--- config.mk ---
export PLATFORM = ihp-sg13g2
export DESIGN_NAME = pcie_tx_arbiter_flat
export DESIGN_NICKNAME = d
export VERILOG_FILES = /design/src/rtl/pcie_tx_arbiter_if.sv /design/src/rtl/pcie_tx_arbiter.sv /design/src/flat_wrapper.sv
export SDC_FILE = /design/constraint.sdc
export NUM_CORES = 1
export LEC_CHECK = 0
export ABC_AREA = 0
export BUFFER_PORTS_ARGS = -buffer_cell sg13g2_buf_2
export CAP_MARGIN = 15
export CORE_ASPECT_RATIO = 1.75
export CORE_MARGIN = 20
export CORE_UTILIZATION = 40
export DETAILED_ROUTE_END_ITERATION = 8
export PLACE_DENSITY = 0.79
export SYNTH_ARGS = -nofsm -noshare
export SYNTH_HDL_FRONTEND = slang
export SYNTH_SLANG_ARGS = --single-unit
--- constraint.sdc ---
create_clock -name user_clk -period 1.2 [get_ports user_clk]
set_clock_uncertainty 0.05 [all_clocks]
set_input_delay 0.18 -clock user_clk [delete_from_list [all_inputs] [get_ports user_clk]]
set_output_delay 0.18 -clock user_clk [all_outputs]
set_load 0.02 [all_outputs]
--- src/rtl/pcie_tx_arbiter_if.sv ---
// Transmit-side AXI-Stream bundle for pcie_tx_arbiter: two requester streams in, one core stream out.
// master = application/core side, slave = the arbiter.
interface pcie_tx_arbiter_if;
  logic        s0_axis_tvalid;
  logic        s0_axis_tready;
  logic        s0_axis_tlast;
  logic [31:0] s0_axis_tdata;
  logic [3:0]  s0_axis_tkeep;
  logic [3:0]  s0_axis_tuser;

  logic        s1_axis_tvalid;
  logic        s1_axis_tready;
  logic        s1_axis_tlast;
  logic [31:0] s1_axis_tdata;
  logic [3:0]  s1_axis_tkeep;
  logic [3:0]  s1_axis_tuser;

  logic        m_axis_tx_tvalid;
  logic        m_axis_tx_tready;
  logic        m_axis_tx_tlast;
  logic [31:0] m_axis_tx_tdata;
  logic [3:0]  m_axis_tx_tkeep;
  logic [3:0]  m_axis_tx_tuser;

  modport master (
    output s0_axis_tvalid, s0_axis_tlast, s0_axis_tdata, s0_axis_tkeep, s0_axis_tuser,
    input  s0_axis_tready,
    output s1_axis_tvalid, s1_axis_tlast, s1_axis_tdata, s1_axis_tkeep, s1_axis_tuser,
    input  s1_axis_tready,
    input  m_axis_tx_tvalid, m_axis_tx_tlast, m_axis_tx_tdata, m_axis_tx_tkeep, m_axis_tx_tuser,
    output m_axis_tx_tready
  );

  modport slave (
    input  s0_axis_tvalid, s0_axis_tlast, s0_axis_tdata, s0_axis_tkeep, s0_axis_tuser,
    output s0_axis_tready,
    input  s1_axis_tvalid, s1_axis_tlast, s1_axis_tdata, s1_axis_tkeep, s1_axis_tuser,
    output s1_axis_tready,
    output m_axis_tx_tvalid, m_axis_tx_tlast, m_axis_tx_tdata, m_axis_tx_tkeep, m_axis_tx_tuser,
    input  m_axis_tx_tready
  );
endinterface

--- src/rtl/pcie_tx_arbiter.sv ---
// Packet-level arbiter sharing the PCI-E core TX stream between two TLP sources, with
// core config-traffic sequencing, buffer/link start gating, link-loss drain and drop counting.
module pcie_tx_arbiter #(
  parameter int unsigned MIN_BUF_AV   = 2,
  parameter bit          CFG_PRIORITY = 1'b1
) (
  input  logic                     user_clk,
  input  logic                     user_reset,
  input  logic                     user_lnk_up,
  pcie_tx_arbiter_if.slave         axis,
  input  logic [5:0]               tx_buf_av,
  input  logic                     tx_cfg_req,
  output logic                     tx_cfg_gnt,
  input  logic                     tx_err_drop,
  output logic [15:0]              drop_count,
  output logic                     busy
);

  typedef enum logic [2:0] {IDLE, GNT_CFG, PKT0, PKT1, DRAIN0, DRAIN1} state_t;

  localparam logic [5:0] MIN_BUF = 6'(MIN_BUF_AV);

  state_t state, next_state;
  logic   rr_last, rr_next;   // 0 = S0 served last, 1 = S1 served last
  logic   start_ok, any_valid;

  assign start_ok  = user_lnk_up && (tx_buf_av >= MIN_BUF);
  assign any_valid = axis.s0_axis_tvalid || axis.s1_axis_tvalid;

  always_comb begin
    next_state            = state;
    rr_next               = rr_last;
    axis.s0_axis_tready   = 1'b0;
    axis.s1_axis_tready   = 1'b0;
    axis.m_axis_tx_tvalid = 1'b0;
    axis.m_axis_tx_tlast  = 1'b0;
    axis.m_axis_tx_tdata  = '0;
    axis.m_axis_tx_tkeep  = '0;
    axis.m_axis_tx_tuser  = '0;

    case (state)
      IDLE: begin
        if (CFG_PRIORITY && tx_cfg_req) begin
          next_state = GNT_CFG;
        end else if (start_ok && any_valid) begin
          if (axis.s0_axis_tvalid && axis.s1_axis_tvalid)
            next_state = rr_last ? PKT0 : PKT1;
          else
            next_state = axis.s0_axis_tvalid ? PKT0 : PKT1;
        end else if (tx_cfg_req) begin
          next_state = GNT_CFG;
        end
      end
      GNT_CFG: begin
        if (!tx_cfg_req) next_state = IDLE;
      end
      PKT0: begin
        axis.m_axis_tx_tvalid = axis.s0_axis_tvalid;
        axis.m_axis_tx_tlast  = axis.s0_axis_tlast;
        axis.m_axis_tx_tdata  = axis.s0_axis_tdata;
        axis.m_axis_tx_tkeep  = axis.s0_axis_tkeep;
        axis.m_axis_tx_tuser  = axis.s0_axis_tuser;
        axis.s0_axis_tready   = axis.m_axis_tx_tready;
        // A closing beat wins over link loss: the packet is complete, no drain needed.
        if (axis.s0_axis_tvalid && axis.m_axis_tx_tready && axis.s0_axis_tlast) begin
          next_state = IDLE;
          rr_next    = 1'b0;
        end else if (!user_lnk_up) begin
          next_state = DRAIN0;
        end
      end
      PKT1: begin
        axis.m_axis_tx_tvalid = axis.s1_axis_tvalid;
        axis.m_axis_tx_tlast  = axis.s1_axis_tlast;
        axis.m_axis_tx_tdata  = axis.s1_axis_tdata;
        axis.m_axis_tx_tkeep  = axis.s1_axis_tkeep;
        axis.m_axis_tx_tuser  = axis.s1_axis_tuser;
        axis.s1_axis_tready   = axis.m_axis_tx_tready;
        if (axis.s1_axis_tvalid && axis.m_axis_tx_tready && axis.s1_axis_tlast) begin
          next_state = IDLE;
          rr_next    = 1'b1;
        end else if (!user_lnk_up) begin
          next_state = DRAIN1;
        end
      end
      DRAIN0: begin
        axis.s0_axis_tready = 1'b1;
        if (axis.s0_axis_tvalid && axis.s0_axis_tlast) begin
          next_state = IDLE;
          rr_next    = 1'b0;
        end
      end
      DRAIN1: begin
        axis.s1_axis_tready = 1'b1;
        if (axis.s1_axis_tvalid && axis.s1_axis_tlast) begin
          next_state = IDLE;
          rr_next    = 1'b1;
        end
      end
      default: next_state = IDLE;
    endcase

    if (user_reset) begin
      axis.s0_axis_tready   = 1'b0;
      axis.s1_axis_tready   = 1'b0;
      axis.m_axis_tx_tvalid = 1'b0;
    end
  end

  // Grant and busy are registered from next_state so they line up with the state register.
  always_ff @(posedge user_clk) begin
    if (user_reset) begin
      state      <= IDLE;
      rr_last    <= 1'b1;
      tx_cfg_gnt <= 1'b0;
      busy       <= 1'b0;
      drop_count <= '0;
    end else begin
      state      <= next_state;
      rr_last    <= rr_next;
      tx_cfg_gnt <= (next_state == GNT_CFG);
      busy       <= (next_state != IDLE);
      if (tx_err_drop && (drop_count != '1))
        drop_count <= drop_count + 16'd1;
    end
  end

endmodule

--- src/flat_wrapper.sv ---
// flat-port wrapper written by rule: the top's interface ports become plain ports
module pcie_tx_arbiter_flat 
#(
  parameter int unsigned MIN_BUF_AV   = 2,
  parameter bit          CFG_PRIORITY = 1'b1
)
  (user_clk, user_reset, user_lnk_up, tx_buf_av, tx_cfg_req, tx_cfg_gnt, tx_err_drop, drop_count, busy, axis_s0_axis_tvalid, axis_s0_axis_tlast, axis_s0_axis_tdata, axis_s0_axis_tkeep, axis_s0_axis_tuser, axis_s0_axis_tready, axis_s1_axis_tvalid, axis_s1_axis_tlast, axis_s1_axis_tdata, axis_s1_axis_tkeep, axis_s1_axis_tuser, axis_s1_axis_tready, axis_m_axis_tx_tvalid, axis_m_axis_tx_tlast, axis_m_axis_tx_tdata, axis_m_axis_tx_tkeep, axis_m_axis_tx_tuser, axis_m_axis_tx_tready);
  pcie_tx_arbiter_if axis_i ();
  input  logic user_clk;
  input  logic user_reset;
  input  logic user_lnk_up;
  input  logic [5:0] tx_buf_av;
  input  logic tx_cfg_req;
  output logic tx_cfg_gnt;
  input  logic tx_err_drop;
  output logic [15:0] drop_count;
  output logic busy;
  input wire logic [$bits(axis_i.s0_axis_tvalid)-1:0] axis_s0_axis_tvalid;
  input wire logic [$bits(axis_i.s0_axis_tlast)-1:0] axis_s0_axis_tlast;
  input wire logic [$bits(axis_i.s0_axis_tdata)-1:0] axis_s0_axis_tdata;
  input wire logic [$bits(axis_i.s0_axis_tkeep)-1:0] axis_s0_axis_tkeep;
  input wire logic [$bits(axis_i.s0_axis_tuser)-1:0] axis_s0_axis_tuser;
  output wire logic [$bits(axis_i.s0_axis_tready)-1:0] axis_s0_axis_tready;
  input wire logic [$bits(axis_i.s1_axis_tvalid)-1:0] axis_s1_axis_tvalid;
  input wire logic [$bits(axis_i.s1_axis_tlast)-1:0] axis_s1_axis_tlast;
  input wire logic [$bits(axis_i.s1_axis_tdata)-1:0] axis_s1_axis_tdata;
  input wire logic [$bits(axis_i.s1_axis_tkeep)-1:0] axis_s1_axis_tkeep;
  input wire logic [$bits(axis_i.s1_axis_tuser)-1:0] axis_s1_axis_tuser;
  output wire logic [$bits(axis_i.s1_axis_tready)-1:0] axis_s1_axis_tready;
  output wire logic [$bits(axis_i.m_axis_tx_tvalid)-1:0] axis_m_axis_tx_tvalid;
  output wire logic [$bits(axis_i.m_axis_tx_tlast)-1:0] axis_m_axis_tx_tlast;
  output wire logic [$bits(axis_i.m_axis_tx_tdata)-1:0] axis_m_axis_tx_tdata;
  output wire logic [$bits(axis_i.m_axis_tx_tkeep)-1:0] axis_m_axis_tx_tkeep;
  output wire logic [$bits(axis_i.m_axis_tx_tuser)-1:0] axis_m_axis_tx_tuser;
  input wire logic [$bits(axis_i.m_axis_tx_tready)-1:0] axis_m_axis_tx_tready;
  assign axis_i.s0_axis_tvalid = axis_s0_axis_tvalid;
  assign axis_i.s0_axis_tlast = axis_s0_axis_tlast;
  assign axis_i.s0_axis_tdata = axis_s0_axis_tdata;
  assign axis_i.s0_axis_tkeep = axis_s0_axis_tkeep;
  assign axis_i.s0_axis_tuser = axis_s0_axis_tuser;
  assign axis_s0_axis_tready = axis_i.s0_axis_tready;
  assign axis_i.s1_axis_tvalid = axis_s1_axis_tvalid;
  assign axis_i.s1_axis_tlast = axis_s1_axis_tlast;
  assign axis_i.s1_axis_tdata = axis_s1_axis_tdata;
  assign axis_i.s1_axis_tkeep = axis_s1_axis_tkeep;
  assign axis_i.s1_axis_tuser = axis_s1_axis_tuser;
  assign axis_s1_axis_tready = axis_i.s1_axis_tready;
  assign axis_m_axis_tx_tvalid = axis_i.m_axis_tx_tvalid;
  assign axis_m_axis_tx_tlast = axis_i.m_axis_tx_tlast;
  assign axis_m_axis_tx_tdata = axis_i.m_axis_tx_tdata;
  assign axis_m_axis_tx_tkeep = axis_i.m_axis_tx_tkeep;
  assign axis_m_axis_tx_tuser = axis_i.m_axis_tx_tuser;
  assign axis_i.m_axis_tx_tready = axis_m_axis_tx_tready;
  pcie_tx_arbiter #(.MIN_BUF_AV(MIN_BUF_AV), .CFG_PRIORITY(CFG_PRIORITY)) u_core (.user_clk(user_clk), .user_reset(user_reset), .user_lnk_up(user_lnk_up), .axis(axis_i), .tx_buf_av(tx_buf_av), .tx_cfg_req(tx_cfg_req), .tx_cfg_gnt(tx_cfg_gnt), .tx_err_drop(tx_err_drop), .drop_count(drop_count), .busy(busy));
endmodule
# --- Word-level counts from Yosys, hierarchy flattened ---
# Cells that the tools add are included.
totals:
  ff_bits: 22
  latchBits: 0
  ramBits: 0
  rom_bits: 0
  input_bits: 96
  output_inout_bits: 62
  n_memories: 0
op_classes:
  n_addsub: 1
  multipliers: 0
  n_div: 0
  n_lt_le_gt_ge: 1
  eq_ne: 11
  shifts: 0
  muxes: 28
  bitwise_logic: 0
  n_reduce_logical: 15
ops:
  columns: ["operator", "count"]
  rows:
  - ["$pmux 32 s2", 1]
  - ["$mux 3", 10]
  - ["$pmux 3 s6", 1]
  - ["$add 16x1->16 const B", 1]
  - ["$ne 16x16->1 const B", 1]
  - ["$pmux 4 s2", 2]
  - ["$logic_and 1x1->1", 10]
  - ["$mux 1", 9]
  - ["$ne 2x1->1 const B", 4]
  - ["$pmux 1 s2", 4]
  - ["$eq 3x1->1 const B", 2]
  - ["$eq 3x2->1 const B", 2]
  - ["$eq 3x3->1 const B", 2]
  - ["$ge 6x2->1 const B", 1]
  - ["$reduce_and 5->1", 1]
  - ["$pmux 1 s4", 1]
  - ["$reduce_bool 4->1", 1]
  - ["$logic_not 3->1", 1]
  - ["$reduce_bool 3->1", 1]
  - ["$logic_or 1x1->1", 1]

# --- Longest topological paths before layout ---
# Gate-level depths: netlist of the first run.
logic_depth:
  depth_word: 7
  ltp_mapped: 5
  mapped_depth_nobuf: 5

# --- Worst setup path before layout of the first run ---
# No wires, ideal clock.
synth_timing:
  path_type: "flip-flop to flip-flop"
  startpoint: "register u_core.drop_count[8]"
  endpoint: "register u_core.drop_count[1]"
  arrival_ps: 980
  required_time_ps: 1020
  setup_slack_ps: 40
  stages_incl_launch_ff: 6
  path_buffers: 0
  synth_period_minus_slack_ps: 1160
  path_cell_list: "dfrbpq_1 and4_1 nand4_1 nor3_1 nor2_1 nor3_1"
synth_via:
  elab_chain_cells: 2
synth_lines:
  columns: ["item", "line_no", "text"]
  rows:
  - ["from (decl)", "pcie_tx_arbiter.sv:15", "output logic [15:0] drop_count,"]
  - ["from (signal assigned)", "pcie_tx_arbiter.sv:124", "drop_count <= drop_count + 16'd1;"]
  - ["$ne 16x16->1", "pcie_tx_arbiter.sv:123", "if (tx_err_drop && (drop_count != '1))"]
  - ["$logic_and 1x1->1", "pcie_tx_arbiter.sv:123", null]
# No other way between the ends.
# A chain may end at the register's enable or synchronous reset.

# --- Worst setup path in the final report of the first run ---
layout_timing:
  startpoint: "register u_core.state[2]"
  endpoint: "output axis_m_axis_tx_tdata[28]"
layout_via:
  elab_chain_cells: 2
  elab_cells_between_ends: 3
  classes_between: "2 x eq/ne; 1 x mux"
layout_lines:
  columns: ["item", "line_no", "text"]
  rows:
  - ["from (decl)", "pcie_tx_arbiter.sv:23", "state_t state, next_state;"]
  - ["from (signal assigned)", "pcie_tx_arbiter.sv:119", "state <= next_state;"]
  - ["$eq 3x2->1", "pcie_tx_arbiter.sv:41", "case (state)"]
  - ["$pmux 32 s2 *", "pcie_tx_arbiter.sv:41", null]
  - ["to (decl)", "flat_wrapper.sv:32", "output wire logic [$bits(axis_i.m_axis_tx_tdata)-1:0] axis_m_axis_tx_tdata;"]
# Every way passes the cells marked *; elsewhere a longest branch is shown, timed or not.

==> summary by stage, run 1 <==
Power and ir drop
Summed over all cells, the static leakage comes to 147 nW. For this design the total switching power over the nets is between 0.3 and 0.4 mW. The share of total power dissipated in sequential elements is 0.584. The internal portion of total power is 1.39 mW. The post-layout total power is 1.74 mW.

For this design the ratio of total power to cell area is 306 nW/um^2. Of the total power, combinational logic draws 0.232. IR analysis of the VDD net gives a maximum drop of 4.20 mV. The part of the total power dissipated in the clock network is 0.184. Of the total power, the share spent switching nets is 0.205.

Final layout
The antenna cell count is 0. Summing all non-filler instances in the final layout gives an area of 5700 sq um. The share of the core filled with cells is 0.815. The number of nets in the layout is between 500 and 600. The synthesis-to-layout area growth is 97.5%. The share of post-route cells with drive strength above 1 is 0.446.

The count of cells in the finished layout, fillers not included, comes to 460.

Timing
After layout, the worst setup slack is -139 ps. Setup repair after global routing could not meet its margin everywhere. The worst hold slack after final layout is 108 ps. In the finished design, the share of the clock period the worst path needs comes to 1.12. The count of final hold-check violations came to 0.

The transition time at the pin with the least slew margin is 199 ps. The highest achievable clock rate is 0.747 GHz. The number of max-fanout violations in the final report is 0.

After layout, the minimum clock period comes to 1340 ps. Setup violations remaining at the end of the flow were counted as 45. The relative max-transition margin is 0.921. The max-slew violation count is 0.

CTS
The largest buffer count on any clock path is 2. The clock tree from TritonCTS is done. The H-tree generated during clock tree synthesis spans 2 levels.

Clock tree synthesis selected as its root buffer the cell sg13g2_buf_4. Clock latency on the worst-skew pair, taken at its later pin, is about 190 ps. The CTS buffer count is 5. CTS saw 22 sinks.

Clock-pin slew was measured on the worst setup and hold paths at 40 ps.

Worst setup path
For the worst setup path, the data required time is 970 ps. The signal on the critical path passes through nand2b_2 > nor2_2 > buf_8 > buf_8 > a22oi_1 > inv_1 > buf_2. The element type at the critical path end is a primary output. The stage delay of the slowest cell on the critical path is 180 ps.

The critical path in this run is classified as reg2out. The worst path buffer plus inverter count is 4. The worst reg2reg path startpoint is u_core.state[2].

The destination of the critical timing path is axis_m_axis_tx_tdata[28]. Among all stages on the critical path, the largest delay is contributed by sg13g2_dfrbpq_1. The maximum fanout encountered on the critical timing path is 7. At the worst endpoint, the arrival time is about 1100 ps. In this design, the critical path's most frequently occurring cell is sg13g2_buf_8. The worst register-to-register path ends at u_core.rr_last. The number of cell instances on the worst register-to-register path is 8. The cell depth of the worst setup path is 7. STA classifies the critical path startpoint as a flop. In this run the worst setup path begins at u_core.state[2]. In this run the register-to-register setup slack is -40 ps. Grouping stages by cell kind, the critical path spends the most delay in buffers and inverters.

Place
Routability-driven placement finished with a final weighted congestion of 0.672. In this run the tool buffered the top-level ports with 156 buffer cells. The number of placed instances, taps included, is 440.

After legalization and detailed placement, the total HPWL measured 9470 um. Summing all placed instances gives a cell area of 4800 sq um.

Global route
The via count of the first global-routing pass was 2330. The number of antenna violations at the first check in global routing is 0. The first-pass GRT wire length is 17300 um.

After global routing the overflow that remains totals 0. The total global-route track usage is 0.103. The pin count of the biggest net entering global routing is 9.

Synthesis
Of the synthesized area, sequential elements account for 0.374. The Yosys warning count is 1. The mean instance size in the synthesized netlist is ~13 sq um. Synthesis produced 226 cells. The cell area after technology mapping is 2890 sq um.

After synthesis the netlist holds a flip-flop and latch count of 22. In this run, distinct cell masters in the synthesized netlist total 25.

Floorplanning
The total number of tap cells is 0. Pin placement for this block handled between 150 and 200 I/O pins. The die outline height is 152 um. From left edge to right edge, the die measures 104 um.

The initial core utilization is 0.412. The number of cell rows is 29. The placeable core region is between 6000 and 7000 sq um.

The total die area is 15900 sq um.

Run status
The checks that failed: setup timing. The run finished, with violations left.

Drt
After detailed routing, the average wire length per cell comes to 30.4 um. After detailed routing, the total wire length is about 14000 um. The via density per instance is 5.91. The routed layout has about 2700 vias. The number of design rule violations left after detail routing is 0. For this block, the initial DRC count from the detailed router was 290.

The number of detailed-route iterations in the first pass is 4. The number of nets with antenna violations after detailed routing is 0.

Worst hold path
The worst min-delay path startpoint is tx_cfg_req. The tightest min-delay check is of the in2reg type.

Run
Max-cap violations in this run came to 0.
Yosys cell counts:
cell | count | area share
sg13g2_nor2_1 | 15 | 0.038
sg13g2_a21oi_1 | 12 | 0.038
sg13g2_dfrbpq_1 | 22 | 0.37
sg13g2_and4_1 | 4 | 0.020
sg13g2_inv_1 | 49 | 0.092
sg13g2_a22oi_1 | 45 | 0.17
sg13g2_nor2b_1 | 5 | 0.016
sg13g2_or2_1 | 1 | 0.0031
sg13g2_nand3_1 | 11 | 0.035
sg13g2_and2_1 | 3 | 0.0094
sg13g2_nand2_1 | 5 | 0.013
sg13g2_xnor2_1 | 6 | 0.030
sg13g2_a21o_1 | 3 | 0.013
sg13g2_nand2b_1 | 2 | 0.0063
sg13g2_nand2_2 | 1 | 0.0038
sg13g2_buf_1 | 10 | 0.025
sg13g2_and3_1 | 3 | 0.013
sg13g2_nand4_1 | 6 | 0.023
sg13g2_nor2_2 | 2 | 0.0075
sg13g2_a221oi_1 | 1 | 0.0050
sg13g2_o21ai_1 | 4 | 0.013
sg13g2_nor3_1 | 9 | 0.028
sg13g2_tiehi | 1 | 0.0025
sg13g2_or3_1 | 1 | 0.0044
sg13g2_nor4_1 | 5 | 0.019
worst reg2reg max path, stage by stage, from the launching register on:
cell	delay, ps
sg13g2_dfrbpq_1	180
sg13g2_nand2b_2	130
sg13g2_nor2_2	140
sg13g2_buf_1	110
sg13g2_buf_1	80
sg13g2_a22oi_1	110
sg13g2_buf_1	110
sg13g2_a21o_1	120
sg13g2_a21o_1	100
repair_timing:
action / CTS / global route
setup buffers: 6 / 9
hold endpoints to repair: 0 / 0
pin swaps: 17 / 21
gates resized for setup: 43 / 32
endpoints found under the setup margin: 44 / 57
hold buffers: 0 / 0
area by class of cell:
cell class              count  area, sq um
clock buffers               5         72.6
clock inverters             2         10.9
fillers                   259         1300
inverters                  49          272
multi-input cells         144         1520
flip-flops and latches     22         1080
tie cells                  22          160
repair buffers            216         2580
cells by family (layout without fill, tap and decap cells):
family,Yosys count,in the layout,share of synthesized area
buf+inv,59,272,0.118
flops,22,22,0.374
other cells,1,22,0.00252
simple gates,73,73,0.238
compound gates,65,65,0.238
xor+xnor,6,6,0.0302
per-layer routing:
metal | share of wire | wire length [um] | GRT usage | up-vias
Metal5 | 0.00014 | 2 | 0 | -
Metal3 | 0.44 | 6110 | 0.157 | 197
Metal2 | 0.46 | 6490 | 0.263 | 1251
Metal4 | 0.098 | 1360 | 0.00609 | 4
Metal1 | - | - | - | 1265
cell usage in the layout, fill, tap and decap left out, drive strengths merged, types with 6 or more instances in the layout:
cell      n
a22oi    45
nor2     17
nor3      9
dfrbpq   22
nand4     6
xnor2     6
a21oi    12
nand3    11
nand2     6
tiehi    22
buf     221
inv      51
power by group through the flow:
stage               combinational, mW  clock (mW)  sequential [mW]
floorplan                       0.105           0             1.03
global placement                0.296           0             1.03
detailed placement              0.303           0             1.03
CTS                             0.355       0.328             1.02
global route                    0.426       0.348             1.02
finish                          0.405       0.321             1.02
stage by stage:
step | setup TNS [ps] | worst slack (ps)
2_1_floorplan | 0 | 39.8
3_3_place_gp | 0 | 50.1
3_5_place_dp | -7.58 | -7.58
4_1_cts | -4030 | -125
5_1_grt | -7050 | -206
6_report | -4080 | -139
flip-flops by register name, indices dropped and copies added, names as in the netlist:
| name | cells |
|---|---|
| u_core.busy | 1 |
| u_core.drop_count | 16 |
| u_core.rr_last | 1 |
| u_core.state | 3 |
| u_core.tx_cfg_gnt | 1 |
worst min path at each step:
stage | end | cells after the start
global placement | u_core.rr_last | 1
finish | u_core.tx_cfg_gnt | 2
global route | u_core.tx_cfg_gnt | 2
CTS | u_core.state[2] | 2
detailed placement | u_core.rr_last | 1
floorplan | u_core.tx_cfg_gnt | 1
(Power assumes the default switching activity.)
==> inputs of run 2 (changes only) <==
Settings changed: CORE_UTILIZATION 40 to 29, PLACE_DENSITY 0.79 to 0.59.
==> run 2 against run 1 <==
Against the previous run:
- the run still ends with setup timing unresolved
- setup slack improved by 71 ps
- clock power is essentially flat
- design area shrank 3.7%
- register-to-register slack improved by 90 ps
- first-iteration DRC count fell by 54%
- sequential power hardly changed
- count of clock-buffer cells in the layout unchanged
- die area increased by 25%
- critical path depth is the same
- flip-flop and latch count stayed put
- hold slack worse by 1.3 ps
- power shrank 1.9%
- critical path type unchanged
- critical endpoint is now axis_m_axis_tx_tdata[0]
- largest power group unchanged
==> summary by stage, run 2 (same netlist as run 1, synthesis figures left out) <==
Floorplanning
The die outline height is 172 um (was 152 um). The horizontal extent of the die came to 115 um (was 104 um). The count of pins on the block boundary came to 158 (unchanged). The total die area is 19900 sq um (was 15900 sq um). The number of cell rows was 34 (was 29). The placeable core region is 9620 sq um (was 7000 sq um).

The initial core utilization was 0.300 (was 0.412). The total number of tap cells is 0 (unchanged).

Worst setup path
The launching instance or port of the critical path is u_core.state[2] (unchanged). The element type at the critical path end is a primary output (unchanged). The stage delay of the slowest cell on the critical path was 180 ps (about the same).

The most repeated library cell on the critical path was sg13g2_buf_2 (was sg13g2_buf_8). The cell type group with the largest total delay on the critical path is buffers and inverters (unchanged). The arrival time of data at the critical path endpoint is 1040 ps (was 1110 ps). The worst-path cell with the longest stage delay is sg13g2_dfrbpq_1 (unchanged). The critical path launch point type is a flop (unchanged). Critical path, cell by cell: nand2b_2 > nor2_2 > buf_8 > buf_2 > a22oi_1 > inv_1 > buf_2 (was nand2b_2 > nor2_2 > buf_8 > buf_8 > a22oi_1 > inv_1 > buf_2). The required time reported for the critical path endpoint is 970 ps (about the same). The worst path buffer plus inverter count is 4 (unchanged). The maximum fanout encountered on the critical timing path is 5 (was 7). The critical path class is reg2out (unchanged). The worst reg2reg path startpoint is u_core.state[2] (unchanged).

Drt
The via count is 2318 (was 2717). The violation count after the first detailed-route iteration is 133 (was 290). The number of detailed-route iterations in the first pass is 4 (unchanged). The post-detailed-route wirelength per cell came to 24.8 um (was 30.4 um).

The wire length reported by the detailed router is 11200 um (was 14000 um). The number of nets with antenna violations after detailed routing is 0 (unchanged). The number of design rule violations left after detail routing is 0 (unchanged). The via density per instance was 5.13 (was 5.91).

CTS
The library cell used as clock root buffer is sg13g2_buf_4 (unchanged). The CTS buffer count is 5 (unchanged). The largest buffer count on any clock path came to 2 (unchanged). The number of H-tree levels is 2 (unchanged). The clock tree from TritonCTS is done (unchanged). The worst-skew pair later-pin latency is 190 ps (about the same).

The cts-stage hold buffer count is 0 (unchanged). The number of clock sinks is 22 (unchanged). The clock input transition at the sequential cells of the worst setup and hold paths is 40 ps (about the same).

Global route
The pin count of the biggest net entering global routing is 9 (unchanged). The first-pass GRT wire length is 16100 um (was 17300 um). The total global-route track usage is 0.0758 (was 0.103).

The via count of the first global-routing pass came to 2345 (was 2330). The total congestion overflow is 0 (unchanged). The number of antenna violations at the first check in global routing is 0 (unchanged).

Final layout
The area of all sequential standard cells was 1090 sq um (was 1080 sq um). The most common cell after layout, fill and taps aside is sg13g2_buf_2 (unchanged). The flip-flop count of the largest register, all copies and words added is 16 (unchanged). The share of post-route cells with drive strength above 1 is 0.429 (was 0.446). The synthesis-to-layout area growth is 90.2% (was 97.5%).

The number of nets in the layout is 548 (was 556). The final-layout fill cell count is 570 (was 259). The register with the most flip-flops is u_core.drop_count (unchanged). The share of the core filled with cells is 0.571 (was 0.815). Highest-count cells in the layout ignoring fill and taps: 140 x sg13g2_buf_2, 50 x sg13g2_inv_1, 45 x sg13g2_a22oi_1 (was 139 x sg13g2_buf_2, 48 x sg13g2_inv_1, 45 x sg13g2_a22oi_1). The final instance count without filler cells is 452 (was 460). Top flop regs: u_core.drop_count (16), u_core.state (3) (unchanged). The combined area of the multi-input logic cells was 1480 sq um (was 1520 sq um).

The antenna cell count is 0 (unchanged).

Timing
The final worst-path setup slack is -67.3 ps (was -139 ps). The relative max-transition margin came to 0.931 (was 0.921). The transition time at the pin with the least slew margin is 173 ps (was 199 ps). The highest achievable clock rate came to 0.789 GHz (was 0.747 GHz). The number of max-fanout violations in the final report is 0 (unchanged). The count of final hold-check violations is 0 (unchanged). The final period utilization came to 1.06 (was 1.12). The number of failing setup endpoints in the final timing report is 41 (was 45). RSZ-0062 raised after global routing: yes (unchanged). The max-slew violation count came to 0 (unchanged). The summed negative setup slack over all endpoints is -2020 ps (was -4080 ps). The minimum period implied by the final worst setup slack was 1270 ps (was 1340 ps).

Power and ir drop
The post-layout total power is 1.71 mW (was 1.74 mW). The power per cell area is 312 nW/um^2 (was 306 nW/um^2). The leakage power total is 303 nW (was 147 nW). The highest ir drop seen on vdd is 2.05 mV (was 4.20 mV).

Run
The max-capacitance violation count is 0 (unchanged).

Worst hold path
The worst min-delay path startpoint is tx_cfg_req (unchanged). The path category of the worst min-delay check was in2reg (unchanged).

Run status
Violations in the final reports: setup timing (unchanged). Run status: finished with violations (unchanged).

Place
The detailed-placement wirelength estimate is 9450 um (was 9470 um). The worst setup slack after placement is 25.6 ps (was -7.58 ps). The total instance count after detailed placement is 437 (was 440). The final weighted congestion in routability-driven placement is 0.666 (was 0.672). The quantity of I/O buffers inserted on ports is 156 (unchanged).
## run 2: per-stage QoR
stage          instance area (sq um)  hold slack [ps]
6_report                        5490              107
4_1_cts                         5140              103
3_3_place_gp                    4730              256
3_5_place_dp                    4730              261
5_1_grt                         5490             96.2
2_1_floorplan                   3040              220
## run 2: final timing paths
kind                                                 to  slack, ps  cells after the start
worst max-delay path            axis_m_axis_tx_tdata[0]        -70                      7
worst min-delay path                  u_core.tx_cfg_gnt        110                      2
worst max register to register              u_core.busy         50                      7
worst min register to register           u_core.rr_last        270                      1
## run 2: area by class of cell
type,count,share of cell area
Multi-Input combinational cell,144,0.270
Inverter,49,0.0489
Clock inverter,2,0.00198
Timing Repair Buffer,208,0.439
Clock buffer,5,0.0132
Sequential cell,22,0.198
Tie cell,22,0.0291
## run 2: what timing repair did
action	CTS	global route
pin swaps	9	25
setup buffers	7	2
endpoints found under the setup margin	44	59
gates resized for setup	35	30
## run 2: layer usage
layer | wire (um) | track usage | vias up
Metal5 | 0 | 0 | -
Metal3 | 5420 | 0.128 | 38
Metal1 | - | - | 1247
Metal4 | 230 | 0.000498 | 0
Metal2 | 5540 | 0.182 | 1033
## run 2: report_power, final
group / switching [mW] / internal, mW
clock: 0.162 / 0.159
combinational: 0.168 / 0.208
sequential: 0.00523 / 1.01
==> inputs of run 3 (changes only) <==
==> constraint.sdc (replaced) <==
create_clock -name user_clk -period 1.2 [get_ports user_clk]
set_clock_uncertainty 0.05 [all_clocks]
set_input_delay 0.06 -clock user_clk [delete_from_list [all_inputs] [get_ports user_clk]]
set_output_delay 0.06 -clock user_clk [all_outputs]
set_load 0.02 [all_outputs]
==> run 3 against run 2 <==
Against the previous run:
- the flow now finishes without violations
- critical endpoint unchanged
- clock power rose by 3%
- setup slack improved by 83 ps
- power rose by 0.94%
- sequential power barely moved
- design area fell by 0.40%
- highest routed layer unchanged
- first-iteration DRC count rose by 14%
- maximum frequency rose by 7.0%
==> summary by stage, run 3 (same netlist as run 1, synthesis figures left out) <==
Power and ir drop
The highest ir drop seen on vdd is 1.82 mV (was 2.05 mV). The part of the total power dissipated in sequential elements is 0.587 (was 0.592). The power per cell area is 316 nW/um^2 (was 312 nW/um^2).

The internal portion of total power is 1.38 mW (was 1.37 mW). The leakage power total is 302 nW (was 303 nW). The net switching share of the total power is 0.201 (was 0.196). The net switching component of the power was 0.347 mW (was 0.336 mW). The part of the total power dissipated in the clock network came to 0.191 (was 0.188). The post-layout total power was 1.73 mW (was 1.71 mW). The power share of the combinational group came to 0.222 (was 0.220).

Timing
RSZ-0062 raised after global routing: yes (unchanged). The relative max-transition margin is 0.909 (was 0.931). The number of failing setup endpoints in the final timing report was 0 (was 41).

The summed negative setup slack over all endpoints is 0 ps (was -2020 ps). The transition time at the pin with the least slew margin is 228 ps (was 173 ps). The highest achievable clock rate came to 0.844 GHz (was 0.789 GHz). The final period utilization is 0.987 (was 1.06). The max-slew violation count is 0 (unchanged).

The minimum period implied by the final worst setup slack came to 1180 ps (was 1270 ps). The count of final hold-check violations came to 0 (unchanged). The number of max-fanout violations in the final report came to 0 (unchanged).

Final layout
Highest-count cells in the layout ignoring fill and taps: 140 x sg13g2_buf_2, 49 x sg13g2_inv_1, 45 x sg13g2_a22oi_1 (was 140 x sg13g2_buf_2, 50 x sg13g2_inv_1, 45 x sg13g2_a22oi_1). The flip-flop count of the largest register, all copies and words added is 16 (unchanged). The antenna cell count came to 0 (unchanged). The register with the most flip-flops is u_core.drop_count (unchanged). The synthesis-to-layout area growth was 89.4% (was 90.2%).

Top flop regs: u_core.drop_count (16), u_core.state (3) (unchanged). The share of the core filled with cells is 0.568 (was 0.571). The number of nets in the layout was 550 (was 548). The most common cell after layout, fill and taps aside is sg13g2_buf_2 (unchanged).

The share of post-route cells with drive strength above 1 is 0.423 (was 0.429).

Run
The max-capacitance violation count is 0 (unchanged).

Floorplanning
The initial core utilization is 0.300 (unchanged). The horizontal extent of the die is 115 um (unchanged). The number of cell rows came to 34 (unchanged).

The die outline height was 172 um (unchanged). The count of pins on the block boundary is 158 (unchanged). The placeable core region came to 9620 sq um (unchanged).

The total die area is 19900 sq um (unchanged). The total number of tap cells is 0 (unchanged).

Drt
The highest routed metal layer is Metal4 (unchanged). The post-detailed-route wirelength per cell came to 25.2 um (was 24.8 um). The detailed-routing wirelength on Metal2 is 5700 um (was 5540 um). The Metal4 wirelength from detailed routing came to 295 um (was 230 um).

The number of design rule violations left after detail routing is 0 (unchanged). The number of nets with antenna violations after detailed routing came to 0 (unchanged). The via density per instance is 5.12 (was 5.13). The amount of wire on Metal3 after detailed routing is 5460 um (was 5420 um). The wire length reported by the detailed router was 11500 um (was 11200 um). The number of detailed-route iterations in the first pass came to 4 (unchanged). The via count is 2324 (was 2318). The violation count after the first detailed-route iteration came to 152 (was 133).

Place
The final weighted congestion in routability-driven placement is 0.669 (was 0.666). The quantity of I/O buffers inserted on ports is 156 (unchanged). The detailed-placement wirelength estimate was 9350 um (was 9450 um).

Global route
The number of antenna violations at the first check in global routing is 0 (unchanged). The total global-route track usage is 0.0764 (was 0.0758). The total congestion overflow is 0 (unchanged). The pin count of the biggest net entering global routing is 9 (unchanged). The first-pass GRT wire length is 16300 um (was 16100 um). The via count of the first global-routing pass was 2302 (was 2345).

Worst setup path
The worst reg2reg path startpoint is u_core.state[2] (unchanged). The maximum fanout encountered on the critical timing path is 5 (unchanged). The critical path launch point type is a flop (unchanged). The launching instance or port of the critical path is u_core.state[2] (unchanged). The critical path class was reg2out (unchanged). The arrival time of data at the critical path endpoint is 1070 ps (was 1040 ps). The element type at the critical path end is a primary output (unchanged). The required time reported for the critical path endpoint is 1090 ps (was 970 ps).

Worst hold path
The path category of the worst min-delay check was in2reg (unchanged). The worst min-delay path startpoint was tx_err_drop (was tx_cfg_req).

CTS
The number of H-tree levels is 2 (unchanged). The largest buffer count on any clock path is 2 (unchanged). The worst-skew pair later-pin latency is 190 ps (about the same). The number of clock sinks is 22 (unchanged).

The clock input transition at the sequential cells of the worst setup and hold paths came to 50 ps (was 40 ps). The clock tree from TritonCTS is done (unchanged). The CTS buffer count came to 5 (unchanged). The library cell used as clock root buffer is sg13g2_buf_4 (unchanged).

Run status
Run status: finished clean (was finished with violations).
run 3: cell types whose count changed in the layout (fill, tap and decap cells not counted), moves of 2 or more:
cell,before,now
sg13g2_dlygate4sd3_1,0,2
sg13g2_dfrbpq_1,18,20
sg13g2_buf_4,5,7
sg13g2_dfrbpq_2,4,2
sg13g2_buf_8,35,33
run 3: stage by stage:
| stage | std cells | hold slack, ps | cell area, sq um | setup WS, ps |
|---|---|---|---|---|
| 2_1_floorplan | 247 | 100 | 3040 | 39.8 |
| 3_3_place_gp | 429 | 182 | 4670 | 43.3 |
| 3_5_place_dp | 429 | 193 | 4670 | 38.2 |
| 4_1_cts | 452 | 11.6 | 5070 | -24.5 |
| 5_1_grt | 454 | 53.0 | 5470 | -82.0 |
| 6_report | 454 | 43.0 | 5470 | 15.8 |
run 3: per-layer routing:
metal   GRT usage  up-vias
Metal1          -     1250
Metal2      0.190     1001
Metal3      0.125       73
Metal4          0        0
Metal5          0        -
run 3: area by class of cell:
| cell class | count | area (sq um) |
|---|---|---|
| clock inverter | 2 | 10.9 |
| sequential | 22 | 1080 |
| timing repair buffer | 210 | 2390 |
| inverter | 49 | 270 |
| fill | 568 | 4150 |
| tie | 22 | 160 |
| multi-input combinational | 144 | 1490 |
| clock buffer | 5 | 72.6 |
run 3: final timing paths:
check | to | slack, ps | cells after the start
max | axis_m_axis_tx_tdata[0] | 20 | 7
min | u_core.drop_count[1] | 40 | 3
max reg2reg | u_core.busy | 60 | 6
min reg2reg | u_core.rr_last | 270 | 1
run 3: timing repair:
action / in CTS / in global routing
pin swaps: 3 / 24
hold buffers: 2 / 0
setup endpoints to repair: 39 / 48
setup buffers: 14 / 4
hold endpoints to repair: 3 / 0
gates resized for setup: 21 / 37
run 3: power by group through the flow:
stage	sequential, mW	combinational, mW	clock (mW)
global route	1.01	0.409	0.372
finish	1.01	0.383	0.330
floorplan	1.03	0.105	0
CTS	1.01	0.333	0.341
global placement	1.03	0.291	0
detailed placement	1.03	0.295	0
run 3: worst max-delay path: stages, from the launching register on:
cell,delay (ps)
sg13g2_dfrbpq_2,200
sg13g2_nand2b_2,130
sg13g2_nor2_2,140
sg13g2_buf_8,130
sg13g2_buf_8,70
sg13g2_a22oi_1,60
sg13g2_inv_1,70
sg13g2_buf_8,90
